**config.mk**
```make
export PLATFORM = asap7
export DESIGN_NAME = seq_run_ctrl
export DESIGN_NICKNAME = d
export VERILOG_FILES = /design/src/rtl/seq_run_ctrl.sv
export SDC_FILE = /design/constraint.sdc
export NUM_CORES = 1
export LEC_CHECK = 0
export BUFFER_PORTS_ARGS = -buffer_cell BUFx4_ASAP7_75t_R
export CAP_MARGIN = 15
export CORE_MARGIN = 1.2
export CORE_UTILIZATION = 61
export CORNER = BC
export DETAILED_ROUTE_END_ITERATION = 10
export GPL_TIMING_DRIVEN = 1
export PLACE_DENSITY = 0.87
export SETUP_SLACK_MARGIN = 40.0
export SYNTH_ARGS = -nofsm -noshare
export SYNTH_HDL_FRONTEND = slang
export SYNTH_SLANG_ARGS = --single-unit
```
**constraint.sdc**
```tcl
# times in ps, capacitances in fF
create_clock -name clk -period 380 [get_ports clk]
set_input_delay 19 -clock clk [delete_from_list [all_inputs] [get_ports clk]]
set_output_delay 19 -clock clk [all_outputs]
set_load 1 [all_outputs]
```
**src/rtl/seq_run_ctrl.sv**
```systemverilog
// seq_run_ctrl: bounded, restartable run controller for the multi-cycle core.
// Walks a one-hot phase through STAGES positions per instruction, counts
// cycles and retired instructions, and ends a run on halt, budget expiry or
// abort, reporting which one ended it.
module seq_run_ctrl #(
  parameter int STAGES     = 5,
  parameter int CYC_W      = 32,
  parameter int MAX_CYCLES = 20
) (
  input  logic              clk,
  input  logic              rst,
  input  logic              start,
  input  logic              halt_in,
  input  logic              abort,
  output logic [STAGES-1:0] stage_en,
  output logic              instr_done,
  output logic              running,
  output logic              done,
  output logic [1:0]        halt_reason,
  output logic [CYC_W-1:0]  cycle_cnt,
  output logic [CYC_W-1:0]  instr_cnt
);

  typedef enum logic [1:0] {S_IDLE, S_RUN, S_DRAIN, S_DONE} state_t;

  localparam logic [1:0] RSN_NONE  = 2'd0;
  localparam logic [1:0] RSN_HALT  = 2'd1;
  localparam logic [1:0] RSN_TMO   = 2'd2;
  localparam logic [1:0] RSN_ABORT = 2'd3;

  // Value of cycle_q during the final budgeted cycle; unused when unlimited.
  localparam logic [CYC_W-1:0] TMO_AT =
    CYC_W'((MAX_CYCLES == 0) ? 0 : MAX_CYCLES - 1);

  state_t              state_q, state_d;
  logic [1:0]          reason_q, reason_d;
  logic [STAGES-1:0]   stage_q;
  logic [CYC_W-1:0]    cycle_q, instr_q;
  logic                last_stg, tmo_hit, run_c, run_next;

  assign last_stg = stage_q[STAGES-1];
  assign tmo_hit  = (MAX_CYCLES != 0) && (cycle_q == TMO_AT);
  assign run_next = (state_d == S_RUN) || (state_d == S_DRAIN);

  // State and end-reason registers.
  always_ff @(posedge clk) begin
    if (rst) begin
      state_q  <= S_IDLE;
      reason_q <= RSN_NONE;
    end else begin
      state_q  <= state_d;
      reason_q <= reason_d;
    end
  end

  // Next-state: abort beats timeout beats halt completion beats drain entry.
  always_comb begin
    state_d  = state_q;
    reason_d = reason_q;
    case (state_q)
      S_IDLE, S_DONE: begin
        if (start) begin
          state_d  = S_RUN;
          reason_d = RSN_NONE;
        end
      end
      S_RUN, S_DRAIN: begin
        if (abort) begin
          state_d  = S_DONE;
          reason_d = RSN_ABORT;
        end else if (tmo_hit) begin
          state_d  = S_DONE;
          reason_d = RSN_TMO;
        end else if (last_stg && (state_q == S_DRAIN || halt_in)) begin
          state_d  = S_DONE;
          reason_d = RSN_HALT;
        end else if (state_q == S_RUN && halt_in) begin
          state_d  = S_DRAIN;
        end
      end
      default: begin
        state_d  = S_IDLE;
        reason_d = RSN_NONE;
      end
    endcase
  end

  // Status outputs decoded from state; stage_q is already zero when idle.
  always_comb begin
    run_c       = (state_q == S_RUN) || (state_q == S_DRAIN);
    running     = run_c;
    done        = (state_q == S_DONE);
    instr_done  = run_c & last_stg;
    stage_en    = stage_q;
    halt_reason = reason_q;
    cycle_cnt   = cycle_q;
    instr_cnt   = instr_q;
  end

  // Phase rotation and saturating counters; terminating cycle still counts.
  always_ff @(posedge clk) begin
    if (rst) begin
      stage_q <= '0;
      cycle_q <= '0;
      instr_q <= '0;
    end else if (!run_c) begin
      if (start) begin
        stage_q <= STAGES'(1);
        cycle_q <= '0;
        instr_q <= '0;
      end
    end else begin
      cycle_q <= (cycle_q == '1) ? cycle_q : cycle_q + CYC_W'(1);
      if (last_stg && instr_q != '1)
        instr_q <= instr_q + CYC_W'(1);
      stage_q <= run_next ? {stage_q[STAGES-2:0], stage_q[STAGES-1]} : '0;
    end
  end

endmodule
```
==> results of run 1 <==
-- routing by layer --
metal | up-vias | track usage | part of all wire
M7 | - | 0 | 0
M3 | 284 | 0.207 | 0.52
M5 | 0 | 0.0288 | 0.036
M6 | 0 | 0 | 0
M1 | 1782 | - | -
M4 | 53 | 0.0261 | 0.098
M2 | 2391 | 0.200 | 0.35
-- cells by family (layout without fill, tap and decap cells) --
group                  Yosys count  after routing  share of synthesized area
AO/OA/AOI/OAI                  101            101                      0.200
XOR/XNOR                        15             15                     0.0413
buffers and inverters          106            175                     0.0973
flip-flops                      73             73                      0.363
AND/OR/NAND/NOR                179            179                      0.298
-- path summary, 6_finish.rpt --
check             slack, ps          start  depth (start not counted)             end
setup / recovery         71     state_q[0]                          8   instr_cnt[23]
hold / removal            1            rst                          2  halt_reason[1]
setup reg to reg         71     state_q[0]                          8   instr_cnt[23]
hold reg to reg          44  cycle_cnt[31]                          1   cycle_cnt[31]
-- cells in the final DEF (no fill, tap or decap), types with 2 or more instances in the layout --
cell / n
INVx1: 78
BUFx4: 78
DFFHQNx1: 73
OR3x1: 35
OR4x1: 26
AO21x1: 25
AOI21x1: 24
AND3x1: 24
OAI21x1: 23
AND2x2: 16
NAND2x1: 16
XNOR2x2: 14
NOR2x1: 13
OR5x1: 12
BUFx2: 12
OR2x2: 8
NOR3x1: 8
AND4x1: 7
OA21x2: 6
AND5x1: 6
AO32x1: 6
OA211x2: 5
AOI211x1: 5
OR4x2: 3
AOI221x1: 3
OR3x2: 2
AO221x1: 2
INVx3: 2
BUFx3: 2
-- metrics by stage --
stage          power, mW  hold slack [ps]  instance area, um^2  cells
5_1_grt            0.677            0.415                 68.3    613
2_1_floorplan      0.448             28.9                 58.6    474
6_report           0.661             1.24                 68.3    613
4_1_cts            0.660             2.09                 68.3    613
3_5_place_dp       0.470             42.9                 66.5    596
3_3_place_gp       0.469             42.2                 66.5    596
-- cell type report --
type / instances / area (um^2)
clock buffer: 12 / 1.40
clock inverter: 3 / 0.248
fill: 485 / 23.6
inverter: 78 / 3.41
multi-input combinational: 295 / 31.6
sequential: 73 / 21.3
tap: 70 / 2.04
timing repair buffer: 82 / 8.28
-- what timing repair did --
item	4_1_cts	5_1_grt
hold endpoints to repair	2	0
resized for setup	0	0
setup buffers	0	0
hold buffers	2	0
-- state kept, by name, summed over array words and instances, names as in the netlist --
signal and flops:
state_q 2, cycle_cnt 32, instr_cnt 32, halt_reason 2
stage_en 5
-- worst max-delay path, cell delays in order, from the launching register on --
cell      delay [ps]
DFFHQNx1          56
XNOR2x2           43
INVx1             16
BUFx3             24
AND2x2            24
OA31x2            27
NOR2x1            47
OR5x1             43
AOI221x1          12
-- power groups by stage --
| stage | sequential, mW | combinational, mW | clock (mW) |
|---|---|---|---|
| final | 0.308 | 0.152 | 0.201 |
| after global routing | 0.308 | 0.159 | 0.210 |
| after CTS | 0.308 | 0.152 | 0.201 |
| after detailed placement | 0.319 | 0.151 | 0 |
| after global placement | 0.319 | 0.150 | 0 |
| after floorplan | 0.318 | 0.130 | 0 |
==> impl_metrics.csv, run 1 <==
group,metric,value,unit
clock_tree,cts-buffers-inserted,9,
pwr,power_leakage,42.7,nW
sta,min_period,309,ps
clock_tree,cts_tree,"done",
final_layout,fin_util,0.743,
worst_setup_path,start_kind,"flop",
sta,maxSlewHeadroom,0.516,
floorplan,fp.dieH,12.2,um
route,routed_wl,1180,um
floorplan,die_area,149,um^2
route,wl_m3,613,um
logic_synthesis,ys_top_cells_by_area,"DFFHQNx1 (36%), INVx1 (5.8%), OR3x1 (5.2%)",
clock_tree,clockBufferDepth,2,
final_layout,syn_to_final_growth,16.5,%
flow_run,drv_cap,0,
grt,grt_pass1_vias,4223,
worst_setup_path,critPathKind,"flop to flop",
pwr,combPwrFrac,0.230,
logic_synthesis,ys_seq_area_frac,0.363,
logic_synthesis,syn_area_per_cell,0.124,um^2
sta,finalMaxSlewViolations,0,
route,dr.first_iter.drc_count,110,
floorplan,fp-row-count,35,
final_layout,fin_nets,544,
status,outcome,"finished clean",
sta,setup_viol,0,
pwr,ir_drop,4.01,mV
pwr,clockPowerShare,0.305,
pwr,switching_share,0.317,
logic_synthesis,netlist_area,58.6,um^2
worst_setup_path,cp.arrival,345,ps
clock_tree,clkSinkCount,73,
sta,hold_viol_final,0,
floorplan,die_w,12.2,um
route,drc,0,
sta,rsz0062_at_grt,"no",
logic_synthesis,synth_nets,479,
final_layout,drive_above_1_share,0.287,
grt,grt_overflow_total,0,
route,wl_m4,116,um
clock_tree,clkTransAtPathRegs,30,ps
sta,max_freq,3240,MHz
logic_synthesis,synth_top_area_share,0.363,
route,dr.pass1.iters,4,
worst_setup_path,cp.required,417,ps
logic_synthesis,async_flop_share,0,
sta,fin_skew,4.74,ps
pwr,power.density,9680,nW/um^2
logic_synthesis,syn_inst,474,
worst_setup_path,worstPathMaxFanout,18,
grt,track_usage,0.0956,
route,vias_per_cell,7.36,
placed_design,finalWeightedCongestion,0.559,
sta,period_share,0.812,
route,ant_nets,0,
logic_synthesis,synth_most_common_cell,"INVx1",
route,vias,4510,
worst_setup_path,end_kind,"flop",
placed_design,dp_slack,80.6,ps
final_layout,antenna_cells,0,
logic_synthesis,synth_seq_cells,73,
pwr,power_frac_seq,0.465,
logic_synthesis,synth_common_cells,"INVx1 (78), DFFHQNx1 (73), OR3x1 (35), OR4x1 (26), AO21x1 (25)",
grt,grt_pass1_wl,1910,um
pwr,power.switching,0.210,mW
sta,setup_tns,0,ps
placed_design,hpwlAfterDp,872,um
floorplan,io_pins,79,
worst_hold_path,hold_path_class,"input pin to flop",
clock_tree,cts_root_buf,"BUFx2",
floorplan,initial_core_util,0.638,
clock_tree,clk_latency,48,ps
route,wl_per_cell,1.93,um
sta,tightest_slew,155,ps
grt,grt_max_degree,33,
placed_design,port_buffers,78,
route,wl_m2,409,um
logic_synthesis,ys.flop_type,"DFFHQNx1",
sta,worst_slack,71.5,ps
clock_tree,ctsHtreeMaxLevel,3,
floorplan,fp.coreArea,91.9,um^2
logic_synthesis,ys.warnings.count,1,
logic_synthesis,synth_cell_types,34,
pwr,p_int,0.451,mW
logic_synthesis,synth_largest_area_cell,"DFFHQNx1",
Power figures use the tool's default switching activity.
==> run 2: changes to the inputs <==
Settings changed: ABC_AREA from default to 1, CORE_UTILIZATION 61 to 53, PLACE_DENSITY 0.87 to 0.79.
Clock period 380 ps to 260 ps, I/O delays scaled along.
==> run 2 against run 1 <==
Compared with the run above: maximum frequency up 39%; flip-flop and latch count unchanged; clock power grew 34%; largest power group unchanged.
==> impl_metrics.csv, run 2 <==
group,metric,value,unit
route,wl_per_cell,1.80,um
floorplan,fp-row-count,42,
pwr,power.density,12400,nW/um^2
pwr,clockPowerShare,0.232,
worst_setup_path,crit_buf_inv,3,
floorplan,initial_core_util,0.552,
final_layout,fin_nets,792,
worst_setup_path,cp.arrival,259,ps
clock_tree,clockBufferDepth,2,
sta,period_share,0.851,
route,drc,0,
logic_synthesis,synth_seq_cells,73,
placed_design,dp_slack,-5.14,ps
logic_synthesis,ys_seq_area_frac,0.292,
status,outcome,"finished clean",
pwr,combPwrFrac,0.362,
logic_synthesis,ys.flop_type,"DFFHQNx1",
placed_design,port_buffers,78,
sta,fin_skew,3.12,ps
logic_synthesis,syn_inst,629,
sta,finalMaxSlewViolations,0,
logic_synthesis,ys_top_cells_by_area,"DFFHQNx1 (29%), NOR2x1 (13%), NAND2x1 (9.1%)",
final_layout,stdcell_count,873,
logic_synthesis,netlist_area,73.0,um^2
worst_setup_path,critical_path.cell_chain,"NOR2x1, NAND2x1, NOR2x2, NAND3x2, NOR2x2, NAND2x2, OAI21x1, BUFx6f, INVx8, BUFx6f, AOI21x1, NOR3x1",
logic_synthesis,synth_common_cells,"NOR2x1 (107), INVx1 (86), NAND2x1 (76), DFFHQNx1 (73), AOI21x1 (52)",
clock_tree,clkTransAtPathRegs,17,ps
final_layout,syn_to_final_growth,28.5,%
placed_design,hpwlAfterDp,1120,um
pwr,finalPower,1.16,mW
logic_synthesis,synth_cell_types,30,
worst_setup_path,worstPathMaxFanout,8,
placed_design,placed_cells,790,
route,vias,5697,
sta,worst_slack,38.7,ps
clock_tree,cts-buffers-inserted,9,
grt,track_usage,0.0969,
logic_synthesis,synth_top_area_share,0.292,
worst_setup_path,critPathTopFamily,"simple AND/OR/NAND/NOR gates",
pwr,power_frac_seq,0.406,
worst_setup_path,cpPeakStageDelay,42,ps
pwr,ir_drop,5.17,mV
clock_tree,clk_latency,47,ps
grt,grt_overflow_total,0,
logic_synthesis,ys.warnings.count,1,
logic_synthesis,synth_nets,634,
final_layout,antenna_cells,0,
final_layout,fin_util,0.709,
worst_setup_path,critPathKind,"flop to flop",
sta,whs,5.53,ps
sta,tightest_slew,109,ps
clock_tree,cts_tree,"done",
sta,min_period,221,ps
pwr,power.switching,0.389,mW
floorplan,fp.dieH,14.1,um
route,routed_wl,1570,um
clock_tree,cts_root_buf,"BUFx4",
worst_setup_path,slowest_stage,"DFFHQNx1",
clock_tree,clkSinkCount,73,
worst_setup_path,cp.required,297,ps
grt,grt_pass1_wl,2480,um
sta,hold_viol_final,0,
placed_design,placed_cell_area,84.1,um^2
route,ant_nets,0,
sta,maxSlewHeadroom,0.658,
sta,setup_tns,0,ps
final_layout,final_cell_mix,"NOR2x1 (102), BUFx4 (88), INVx1 (81)",
logic_synthesis,synth_largest_area_cell,"DFFHQNx1",
route,vias_per_cell,6.53,
logic_synthesis,syn_area_per_cell,0.116,um^2
pwr,power_leakage,65.0,nW
final_layout,stdcell_area,93.8,um^2
floorplan,fp.coreArea,132,um^2
worst_setup_path,end_kind,"flop",
clock_tree,ctsHtreeMaxLevel,3,
final_layout,final_common_cell,"NOR2x1",
route,dr.pass1.iters,2,
floorplan,io_pins,79,
logic_synthesis,async_flop_share,0,
worst_hold_path,hold_path_class,"input pin to flop",
logic_synthesis,synth_most_common_cell,"NOR2x1",
placed_design,finalWeightedCongestion,0.550,
floorplan,die_area,200,um^2
sta,setup_viol,0,
pwr,switching_share,0.335,
sta,rsz0062_at_grt,"yes",
floorplan,die_w,14.1,um
sta,max_freq,4520,MHz
route,dr.first_iter.drc_count,63,
final_layout,drive_above_1_share,0.389,
worst_setup_path,start_kind,"flop",
flow_run,drv_cap,0,
pwr,p_int,0.771,mW
grt,grt_max_degree,25,
grt,grt_pass1_vias,5388,
run 2: cell count changes after synthesis, sizes merged, moves of 19 or more:
cell | before | now
INV | 78 | 97
OR3 | 37 | 2
NAND2 | 16 | 80
OR4 | 29 | 2
AOI21 | 24 | 52
NOR2 | 13 | 118
run 2: worst paths after layout:
path / startpoint / slack, ps / endpoint / cells after the start
worst max-delay path: cycle_cnt[4] / 39 / cycle_cnt[19] / 12
worst min-delay path: start / 6 / stage_en[0] / 4
worst max register to register: cycle_cnt[4] / 39 / cycle_cnt[19] / 12
worst min register to register: cycle_cnt[23] / 48 / cycle_cnt[23] / 2
run 2: timing repair:
| action | in CTS | in global routing |
|---|---|---|
| setup buffers | 35 | 28 |
| hold endpoints to repair | 7 | 0 |
| pin swaps | 10 | 15 |
| hold buffers | 3 | 0 |
| resized for setup | 30 | 28 |
| cloned | 4 | 0 |
| endpoints found under the setup margin | 73 | 58 |
run 2: power groups by stage:
stage	logic [mW]	registers, mW	clock network, mW
6_report	0.420	0.471	0.269
5_1_grt	0.436	0.472	0.282
4_1_cts	0.381	0.472	0.271
3_5_place_dp	0.324	0.488	0
3_3_place_gp	0.321	0.488	0
2_1_floorplan	0.268	0.487	0
run 2: cell type report:
class                      count  area [um^2]
clock buffer                  13         1.41
multi-input combinational    438         46.7
sequential                    73         21.3
timing repair inverter         1        0.117
tap                           84         2.45
fill                         667         38.4
timing repair buffer         167         17.2
inverter                      97         4.56
run 2: cell families after synthesis:
family / count (synthesis) / synth area share
compound gates: 136 / 0.205
xor+xnor: 13 / 0.0286
buf+inv: 118 / 0.0883
flops: 73 / 0.292
simple gates: 289 / 0.387
run 2: worst register-to-register path, delay by kind of cell, from the launching register on:
family          cells  stage delay (ps)
simple gates        7               97
buf+inv             3               50
flops               1               42
compound gates      2               22
run 2: layer usage:
layer / GRT usage / wire [um] / up-vias
M4: 0.0237 / 132 / 58
M3: 0.215 / 843 / 294
M2: 0.197 / 548 / 3054
M6: 0 / 0 / 0
M1: - / - / 2291
M5: 0.0331 / 50 / 0
M7: 0 / 0 / -
==> run 3: changes to the inputs <==
Settings changed: MAX_ROUTING_LAYER from default to M5.
==> run 3 against run 2 <==
Compared with the run above: via count is essentially flat; flip-flop and latch count is the same; non-clock buffer count shrank 10; power grew 2.3%; largest power group unchanged; die area is the same; register-to-register slack lost 6 ps.
==> impl_metrics.csv, run 3 (same netlist as run 2, synthesis figures left out) <==
group,metric,value,unit
route,dr.pass1.iters,6,
floorplan,initial_core_util,0.552,
pwr,combPwrFrac,0.349,
floorplan,die_area,200,um^2
status,outcome,"finished clean",
floorplan,die_w,14.1,um
pwr,p_int,0.785,mW
pwr,finalPower,1.19,mW
route,ant_nets,0,
grt,grt_pass1_wl,2530,um
final_layout,fin_util,0.704,
clock_tree,cts-buffers-inserted,9,
placed_design,hpwlAfterDp,1130,um
flow_run,drv_cap,0,
final_layout,fin_nets,784,
placed_design,port_buffers,78,
worst_setup_path,cpPeakStageDelay,49,ps
sta,fin_skew,3.16,ps
sta,tightest_slew,109,ps
worst_setup_path,cp.arrival,266,ps
final_layout,final_cell_mix,"NOR2x1 (101), BUFx4 (88), INVx1 (82)",
worst_setup_path,slowest_stage,"DFFHQNx1",
clock_tree,clk_latency,48,ps
placed_design,dp_slack,-5.36,ps
sta,rsz0062_at_grt,"yes",
route,vias,5696,
worst_setup_path,critPathKind,"flop to flop",
pwr,clockPowerShare,0.254,
pwr,switching_share,0.338,
floorplan,fp-row-count,42,
sta,worst_slack,32.8,ps
clock_tree,clockBufferDepth,2,
route,dr.first_iter.drc_count,74,
final_layout,final_common_cell,"NOR2x1",
clock_tree,clkTransAtPathRegs,17,ps
worst_setup_path,end_kind,"flop",
final_layout,antenna_cells,0,
clock_tree,clkSinkCount,73,
worst_setup_path,critPathTopFamily,"simple AND/OR/NAND/NOR gates",
route,wl_per_cell,1.85,um
route,routed_wl,1610,um
grt,grt_max_degree,25,
grt,grt_pass1_vias,5551,
pwr,ir_drop,6.03,mV
grt,track_usage,0.128,
route,drc,0,
clock_tree,cts_tree,"done",
worst_setup_path,critical_path.cell_chain,"NOR2x1, AND3x2, NAND3x2, NOR2x2, NAND2x2, OAI21x1, BUFx6f, BUFx6f, NOR2x2, XOR2x2, NOR2x1",
pwr,power_leakage,63.7,nW
grt,grt_overflow_total,0,
worst_setup_path,start_kind,"flop",
floorplan,fp.dieH,14.1,um
sta,setup_viol,0,
final_layout,syn_to_final_growth,27.6,%
clock_tree,ctsHtreeMaxLevel,3,
placed_design,finalWeightedCongestion,0.578,
sta,min_period,227,ps
sta,max_freq,4400,MHz
worst_setup_path,worstPathMaxFanout,7,
final_layout,drive_above_1_share,0.380,
pwr,power.switching,0.401,mW
route,vias_per_cell,6.56,
clock_tree,cts_root_buf,"BUFx4",
worst_setup_path,crit_buf_inv,2,
sta,setup_tns,0,ps
floorplan,io_pins,79,
worst_setup_path,cp.required,299,ps
worst_hold_path,hold_path_class,"input pin to flop",
pwr,power.density,12700,nW/um^2
sta,period_share,0.874,
sta,finalMaxSlewViolations,0,
sta,maxSlewHeadroom,0.659,
pwr,power_frac_seq,0.397,
sta,hold_viol_final,0,
floorplan,fp.coreArea,132,um^2
-- run 3: path summary, 6_finish.rpt --
| check | from | to | slack (ps) | cells after the start |
|---|---|---|---|---|
| max | cycle_cnt[11] | cycle_cnt[18] | 33 | 11 |
| min | start | stage_en[0] | 4 | 4 |
| max reg2reg | cycle_cnt[11] | cycle_cnt[18] | 33 | 11 |
| min reg2reg | cycle_cnt[23] | cycle_cnt[23] | 47 | 2 |
-- run 3: metal layers --
layer  up-vias  GRT usage  wire, um
M1        2280          -         -
M2        3082      0.202       576
M3         273      0.216       858
M4          61     0.0221       116
M5           0     0.0352        58
M6           0          -         0
M7           -          -         0
-- run 3: stage by stage --
step	instances	hold WS, ps	cell area [um^2]
2_1_floorplan	629	21.7	74.0
3_5_place_dp	790	35.0	84.1
3_3_place_gp	790	34.7	84.1
5_1_grt	868	3.87	93.1
4_1_cts	848	1.37	90.8
6_report	868	4.34	93.1
-- run 3: power groups by stage --
stage                     registers [mW]  logic (mW)  clock network (mW)
after CTS                          0.471       0.387               0.304
after detailed placement           0.488       0.324                   0
after global placement             0.488       0.321                   0
after global routing               0.472       0.429               0.315
after floorplan                    0.487       0.268                   0
final                              0.471       0.414               0.301
-- run 3: what timing repair did --
| item | in CTS | in global routing |
|---|---|---|
| hold endpoints to repair | 8 | 0 |
| setup endpoints to repair | 73 | 64 |
| hold buffers | 3 | 0 |
| gates cloned | 5 | 1 |
| pin swaps | 19 | 22 |
| setup buffers | 34 | 19 |
| gates resized for setup | 34 | 12 |
-- run 3: worst register-to-register path, stage delays in order, from the launching register on --
cell and delay, ps:
DFFHQNx1 49, NOR2x1 20, AND3x2 21, NAND3x2 16
NOR2x2 13, NAND2x2 16, OAI21x1 11, BUFx6f 20
BUFx6f 20, NOR2x2 7, XOR2x2 20, NOR2x1 7
-- run 3: final cells by class --
type                            instances  area [um^2]
Clock buffer                           15         1.65
Timing Repair Buffer                  157         16.3
Multi-Input combinational cell        439         46.6
Tap cell                               84         2.45
Sequential cell                        73         21.3
Fill cell                             667         39.1
Timing Repair inverter                  2        0.160
Inverter                               97         4.52
Clock inverter                          1       0.0729
